**config.mk**
```make
export PLATFORM = asap7
export DESIGN_NAME = dmem_arbiter
export DESIGN_NICKNAME = d
export VERILOG_FILES = /design/src/rtl/dmem_arbiter_pkg.sv /design/src/rtl/dmem_arbiter.sv
export SDC_FILE = /design/constraint.sdc
export NUM_CORES = 1
export LEC_CHECK = 0
export BUFFER_PORTS_ARGS = -buffer_cell BUFx2_ASAP7_75t_R
export CORE_UTILIZATION = 38
export CORNER = BC
export CTS_CLUSTER_SIZE = 12
export DETAILED_ROUTE_END_ITERATION = 10
export GPL_TIMING_DRIVEN = 0
export PLACE_DENSITY_LB_ADDON = 0.08
export SLEW_MARGIN = 10
export SYNTH_ARGS = -nofsm -noshare
export SYNTH_HDL_FRONTEND = slang
export SYNTH_SLANG_ARGS = --single-unit
```
**constraint.sdc**
```tcl
# times in ps, capacitances in fF
create_clock -name clk -period 310 [get_ports clk]
set_clock_uncertainty 20 [all_clocks]
set_input_delay 62 -clock clk [delete_from_list [all_inputs] [get_ports clk]]
set_output_delay 62 -clock clk [all_outputs]
set_load 5 [all_outputs]
```
**src/rtl/dmem_arbiter_pkg.sv**
```systemverilog
// Shared types and constants for the data-memory arbiter between the core data port and the debug port.
package dmem_arbiter_pkg;

  localparam int DATA_MEM_WIDTH = 32;
  localparam int DMEM_MAX_BURST = 4;

  typedef enum logic [1:0] {
    OWN_NONE = 2'd0,
    OWN_CORE = 2'd1,
    OWN_DBG  = 2'd2
  } owner_e;

endpackage

```
**src/rtl/dmem_arbiter.sv**
```systemverilog
// Round-robin arbiter sharing the single-port data memory between the core and a debug/loader master,
// with bounded bursts, a debug ownership lock and a saturating core-stall counter.
module dmem_arbiter
  import dmem_arbiter_pkg::*;
#(
  parameter int DATA_WIDTH = DATA_MEM_WIDTH,
  parameter int ADDR_WIDTH = 32,
  parameter int MAX_BURST  = DMEM_MAX_BURST,
  parameter int CNT_WIDTH  = 16
) (
  input  logic                  clk,
  input  logic                  rst,
  input  logic                  core_req,
  input  logic                  core_we,
  input  logic [ADDR_WIDTH-1:0] core_addr,
  input  logic [DATA_WIDTH-1:0] core_wdata,
  output logic                  core_gnt,
  output logic [DATA_WIDTH-1:0] core_rdata,
  input  logic                  dbg_req,
  input  logic                  dbg_we,
  input  logic [ADDR_WIDTH-1:0] dbg_addr,
  input  logic [DATA_WIDTH-1:0] dbg_wdata,
  input  logic                  dbg_lock,
  output logic                  dbg_gnt,
  output logic [DATA_WIDTH-1:0] dbg_rdata,
  output logic                  mem_we,
  output logic [ADDR_WIDTH-1:0] mem_addr,
  output logic [DATA_WIDTH-1:0] mem_wdata,
  input  logic [DATA_WIDTH-1:0] mem_rdata,
  output logic [1:0]            owner,
  output logic [CNT_WIDTH-1:0]  core_stall_cnt
);

  localparam int BW = $clog2(MAX_BURST + 1);
  localparam logic [BW-1:0] BURST_MAX = BW'(MAX_BURST);

  owner_e        state;
  logic [BW-1:0] burst_cnt;
  logic          last_dbg;

  function automatic logic [BW-1:0] burst_inc(input logic [BW-1:0] cnt);
    return (cnt >= BURST_MAX) ? BURST_MAX : cnt + BW'(1);
  endfunction

  function automatic logic [CNT_WIDTH-1:0] stall_inc(input logic [CNT_WIDTH-1:0] cnt);
    return (&cnt) ? cnt : cnt + CNT_WIDTH'(1);
  endfunction

  // Grant decision: combinational from registered ownership and current requests.
  always_comb begin
    core_gnt = 1'b0;
    dbg_gnt  = 1'b0;
    if (!rst) begin
      if (core_req && !dbg_req) begin
        core_gnt = 1'b1;
      end else if (dbg_req && !core_req) begin
        dbg_gnt = 1'b1;
      end else if (core_req && dbg_req) begin
        case (state)
          OWN_DBG: begin
            if (dbg_lock || (burst_cnt < BURST_MAX)) dbg_gnt = 1'b1;
            else core_gnt = 1'b1;
          end
          OWN_CORE: begin
            if (burst_cnt < BURST_MAX) core_gnt = 1'b1;
            else dbg_gnt = 1'b1;
          end
          default: begin
            // Idle tie: serve whoever was not served most recently.
            if (last_dbg) core_gnt = 1'b1;
            else dbg_gnt = 1'b1;
          end
        endcase
      end
    end
  end

  always_comb begin
    mem_we    = 1'b0;
    mem_addr  = '0;
    mem_wdata = '0;
    if (core_gnt) begin
      mem_we    = core_we;
      mem_addr  = core_addr;
      mem_wdata = core_wdata;
    end else if (dbg_gnt) begin
      mem_we    = dbg_we;
      mem_addr  = dbg_addr;
      mem_wdata = dbg_wdata;
    end
  end

  assign core_rdata = core_gnt ? mem_rdata : '0;
  assign dbg_rdata  = dbg_gnt  ? mem_rdata : '0;
  assign owner      = state;

  // Ownership, burst and stall-counter update at the clock edge.
  always_ff @(posedge clk) begin
    if (rst) begin
      state          <= OWN_NONE;
      burst_cnt      <= '0;
      last_dbg       <= 1'b1;
      core_stall_cnt <= '0;
    end else begin
      if (core_req && !core_gnt) core_stall_cnt <= stall_inc(core_stall_cnt);
      if (core_gnt) begin
        if (state == OWN_CORE) begin
          burst_cnt <= burst_inc(burst_cnt);
        end else begin
          state     <= OWN_CORE;
          burst_cnt <= BW'(1);
          last_dbg  <= 1'b0;
        end
      end else if (dbg_gnt) begin
        if (state == OWN_DBG) begin
          burst_cnt <= burst_inc(burst_cnt);
        end else begin
          state     <= OWN_DBG;
          burst_cnt <= BW'(1);
          last_dbg  <= 1'b1;
        end
      end else begin
        state     <= OWN_NONE;
        burst_cnt <= '0;
      end
    end
  end

endmodule

```
Yosys cells after proc, flatten, opt, wreduce, memory -nomap -nowiden
Index checks and enable logic that the tools add are counted.

Flip-flop bits (word level): 22. Input port bits: 167. Output and inout port bits: 149. Logic and storage cells: 64.

$add $sub $neg: 2. $lt $le $gt $ge: 2. Eq/ne operators: 5. Multiplexer cells: 37. Bitwise gates (word level): 1. Reductions and logical operators: 13.

Operator list (number): 32-bit two-way mux (6); 1-bit two-way mux (20); 16-bit by 1-bit adder with 16-bit output (second input constant) (1); 16-bit AND reduction (1); 3-bit two-way mux (5); 2-bit two-way mux (4); 1-bit logical AND (4); 2-bit inequality test (second input constant) (2); 1-bit case mux with 2 select lines (2); 2-bit AND reduction (2); 3-bit by 1-bit adder with 3-bit output (second input constant) (1); 3-bit greater-or-equal comparator (second input constant) (1); 1-bit logical NOT (3); 3-bit less-than comparator (second input constant) (1); 3-bit inequality test (second input constant) (1); 3-bit AND reduction (1); 2-bit by 1-bit == test with 1-bit output (second input constant) (1); 2-bit == test (second input constant) (1); 2-bit nonzero test (1); 1-bit logical OR (1); 1-bit NOT (1).

Logic depth before layout (Yosys ltp)
Depth after elaboration: 11. Mapped depth: 9. Gate-level depth less buffers: 5.

Worst setup path before layout
OpenSTA, ideal clock, no wires.

Path kind: input port to output port. Start point: input rst. End point: output core_rdata[23]. Data arrival time: 222.3 ps. Slack: 5.7 ps. Cell stages on the path: 7. Cell sequence: BUFx2 -> INVx1 -> BUFx2 -> OA31x2 -> BUFx2 -> BUFx2 -> AND3x1.

Word-level cells in the longest chain between the ends: 2.

RTL lines: start: declaration (RTL line dmem_arbiter.sv:12) `input logic rst,`; 1-bit two-way mux (RTL line dmem_arbiter.sv:53) `if (!rst) begin`; 32-bit two-way mux (RTL line dmem_arbiter.sv:93) `assign core_rdata = core_gnt ? mem_rdata : '0;`; end: declaration (RTL line dmem_arbiter.sv:18) `output logic [DATA_WIDTH-1:0] core_rdata,`.

No other way between the ends.

Final worst setup path
Start point: register state[0], in the netlist owner[0]. End point: output mem_wdata[25].

Word-level cells in the longest chain between the ends: 8. Elaborated cells between the ends (all ways): 14.

RTL lines: start: declaration (RTL line dmem_arbiter.sv:37) `owner_e state;`; start signal: assignment (RTL line dmem_arbiter.sv:100) `state <= OWN_NONE;`; start signal: assignment (RTL line dmem_arbiter.sv:110) `state <= OWN_CORE;`; start signal: assignment (RTL line dmem_arbiter.sv:118) `state <= OWN_DBG;`; 2-bit by 1-bit == test with 1-bit output or 2-bit == test (tied branches) (RTL line dmem_arbiter.sv:59) `case (state)`; 1-bit case mux with 2 select lines (RTL line dmem_arbiter.sv:59); 1-bit two-way mux (RTL line dmem_arbiter.sv:58) `end else if (core_req && dbg_req) begin`; 1-bit two-way mux (RTL line dmem_arbiter.sv:56) `end else if (dbg_req && !core_req) begin`; 1-bit two-way mux (RTL line dmem_arbiter.sv:54) `if (core_req && !dbg_req) begin`; 1-bit two-way mux (RTL line dmem_arbiter.sv:53); 32-bit two-way mux (RTL line dmem_arbiter.sv:86) `end else if (dbg_gnt) begin`; 32-bit two-way mux * (RTL line dmem_arbiter.sv:82) `if (core_gnt) begin`; end: declaration (RTL line dmem_arbiter.sv:28) `output logic [DATA_WIDTH-1:0] mem_wdata,`.

Mark *: on every way between the ends. The rest lies on a longest branch, timed or not.

==> metrics <==
hold_ws 17.5 ps; Setup TNS -4227 ps; critical-path cell list BUFx6f > INVx6 > OR4x1 > OA211x2 > OA211x2 > BUFx12f > BUFx12f > AO32x1 > BUFx3; DR WL/cell 2.76 um; global-route wire length before repair 2.90 mm; multi-input logic area 26.0 um2; Tmin final 354 ps; Syn. warnings 1; Critical Path Start Type flop; VDD IR-drop max 2.52 mV; share of post-route cells with drive strength above 1 69.4%; Seq/Total Area, Yosys 16.6%; Pwr Density 7150 nW/um2; slowest stage delay, CP 42 ps; DRC violations left 0; clock tree buffer depth 2; hpwl dp 1.68 mm; worst-skew pair later-pin latency 35 ps; Final ANT Viol Nets 0; failing checks negative setup slack; Std-Cell Rows 37; fin crit share 114%; Primary FF master, synth DFFHQNx1; mapped cell area 38.6 um2; logic gate share of total power 69.1%; initial DRC count 180; fillers 602; Max Cap Viol 0; WL M2 655 um; antenna fix cells 0; DRT Pass-1 Iters 4; crit path capture type primary output; status complete, but fails checks; Async SR Flop Fraction 0%; pin count of the biggest net entering global routing 12; Final GP Congestion 0.607; Seq cells post-synth 22; Post-Syn Instances 326; Internal 0.301 mW; clock-pin transition on the worst setup and hold timing paths 27 ps; Leak 51.6 nW; TritonCTS clock tree done; total track usage 15.8%; Remaining Overflow, GRT 0; Top Ports 316; WP data required 228 ps; Final WS setup -43.6 ps; Arr. time, crit path 272 ps; Netlist cell types 32; Core Area 100 um2; Slew headroom 86.5%; vias in the first global route 4996; clock share of power 9.0%; Final nets 836; root buffer cell BUFx2; Sequential Power Share 21.9%; Finish-stage setup viols 131; syn avg cell area 0.118 um2; final hold violation count 0; area growth from synthesis to layout 84.9%; via count 5448; DIE WIDTH 12.1 um; commonest non-fill, non-tap cell in the layout BUFx2; M3 wire length 737 um; max-slew violation count 0; post-cts hold buffer count 0; die area 146 um2; RSZ-0062 raised after global routing true; Least-Margin Pin Slew 43.3 ps; worst slack at placement -25.3 ps; Synth Net Count 493; critical path's slowest cell DFFHQNx1; M4 WL 500 um; switching share of total power 40.9%; Setup CP Type reg2out; critical-path maximum fanout 5; Die Y-Extent 12.1 um; Worst Hold Class in2reg; Seq. cell area 6.43 um2; CTS Buf Count 3; most frequent cells in the layout 214 x BUFx2, 115 x BUFx3, 66 x AO32x1; Fmax 2830 MHz; CTS sink count 22; via-per-instance ratio 7.35; # port buffers 312; final wirelength 2.05 mm; H-tree depth 1; Starting Density 38.4%; sw power 0.208 mW
==> state kept, by name, summed over array words and instances, names as in the netlist <==
register        flops
burst_cnt           3
core_stall_cnt     16
last_dbg            1
owner               2
==> per-layer routing <==
metal  up-vias  track usage, %  share of wire [%]
M1        1943               -                  -
M2        2697            35.5                 32
M3         651            23.4                 36
M4         157            14.1                 24
M5           0            6.51                7.5
M6           0               0                  0
M7           -               0                  0
==> final cells by class <==
type / instances / share of cell area, %
Multi-Input combinational cell: 233 / 36.5
Timing Repair Buffer: 339 / 40.8
Buffer: 43 / 8.53
Sequential cell: 22 / 9.02
Tap cell: 74 / 3.03
Clock buffer: 3 / 0.307
Inverter: 27 / 1.78
==> cell families (layout without fill, tap and decap cells) <==
group / Yosys count / in the layout / share of synthesized area (%)
simple gates: 123 / 123 / 30.8
compound gates: 108 / 108 / 35.2
buf+inv: 71 / 412 / 16.5
flops: 22 / 22 / 16.6
xor+xnor: 2 / 2 / 0.832
==> Yosys cell counts (2+ instances only) <==
library cell	instances	share of area (%)
AND2x2	29	6.6
AND2x4	10	3.8
AND3x1	44	10
AND4x1	2	0.53
AND5x1	3	0.91
AO21x1	4	0.91
AO31x2	8	4.8
AO32x1	66	20
AOI21x1	3	0.91
BUFx12f	9	6.1
BUFx2	31	5.9
BUFx4f	2	0.61
DFFHQNx1	22	17
INVx1	25	2.8
NAND2x1	4	0.91
NOR2x1	8	1.8
NOR3x1	2	0.83
OA211x2	9	2.7
OA21x2	12	3.2
OA31x2	3	1.7
OAI21x1	2	0.61
OR2x2	2	0.45
OR3x1	8	1.8
OR4x1	6	1.6
OR5x1	4	1.2
XOR2x2	2	0.83
==> per-stage QoR <==
stage | power, mW | instances | instance area [um2] | util [%]
global placement | 0.407 | 712 | 63.5 | 63.2
floorplan | 0.297 | 326 | 38.5 | -
CTS | 0.488 | 731 | 68.3 | 68.1
global route | 0.521 | 741 | 71.3 | 71.0
finish | 0.509 | 741 | 71.3 | 71.0
detailed placement | 0.408 | 712 | 63.5 | 63.2
==> worst paths after layout <==
path | from | to | slack [ps] | cells after the start
max | owner[0] | mem_wdata[25] | -44 | 9
min | rst | core_stall_cnt[15] | 17 | 2
max reg2reg | owner[0] | core_stall_cnt[15] | 58 | 10
min reg2reg | core_stall_cnt[15] | core_stall_cnt[15] | 21 | 1
==> critical path: cells and delay by family (launching register included) <==
| kind | cells | cell delay (ps) |
|---|---|---|
| buffers and inverters | 5 | 74 |
| and+or+nand+nor | 1 | 26 |
| DFF | 1 | 42 |
| AOI/OAI and AO/OA | 3 | 87 |
==> power by group through the flow <==
stage	clock [mW]	combinational, mW	sequential [mW]
floorplan	0	0.181	0.116
global placement	0	0.291	0.116
detailed placement	0	0.292	0.116
CTS	0.0458	0.330	0.112
global route	0.0488	0.360	0.112
finish	0.0457	0.352	0.112
==> what timing repair did <==
| action | in CTS | in global routing |
|---|---|---|
| setup buffers | 13 | 4 |
| pin swaps | 12 | 15 |
| gates cloned | 4 | 6 |
| setup endpoints to repair | 131 | 131 |
| resized for setup | 143 | 80 |
| endpoints found under the hold margin | 0 | 0 |
No activity file was read; power rests on OpenSTA's default activity.
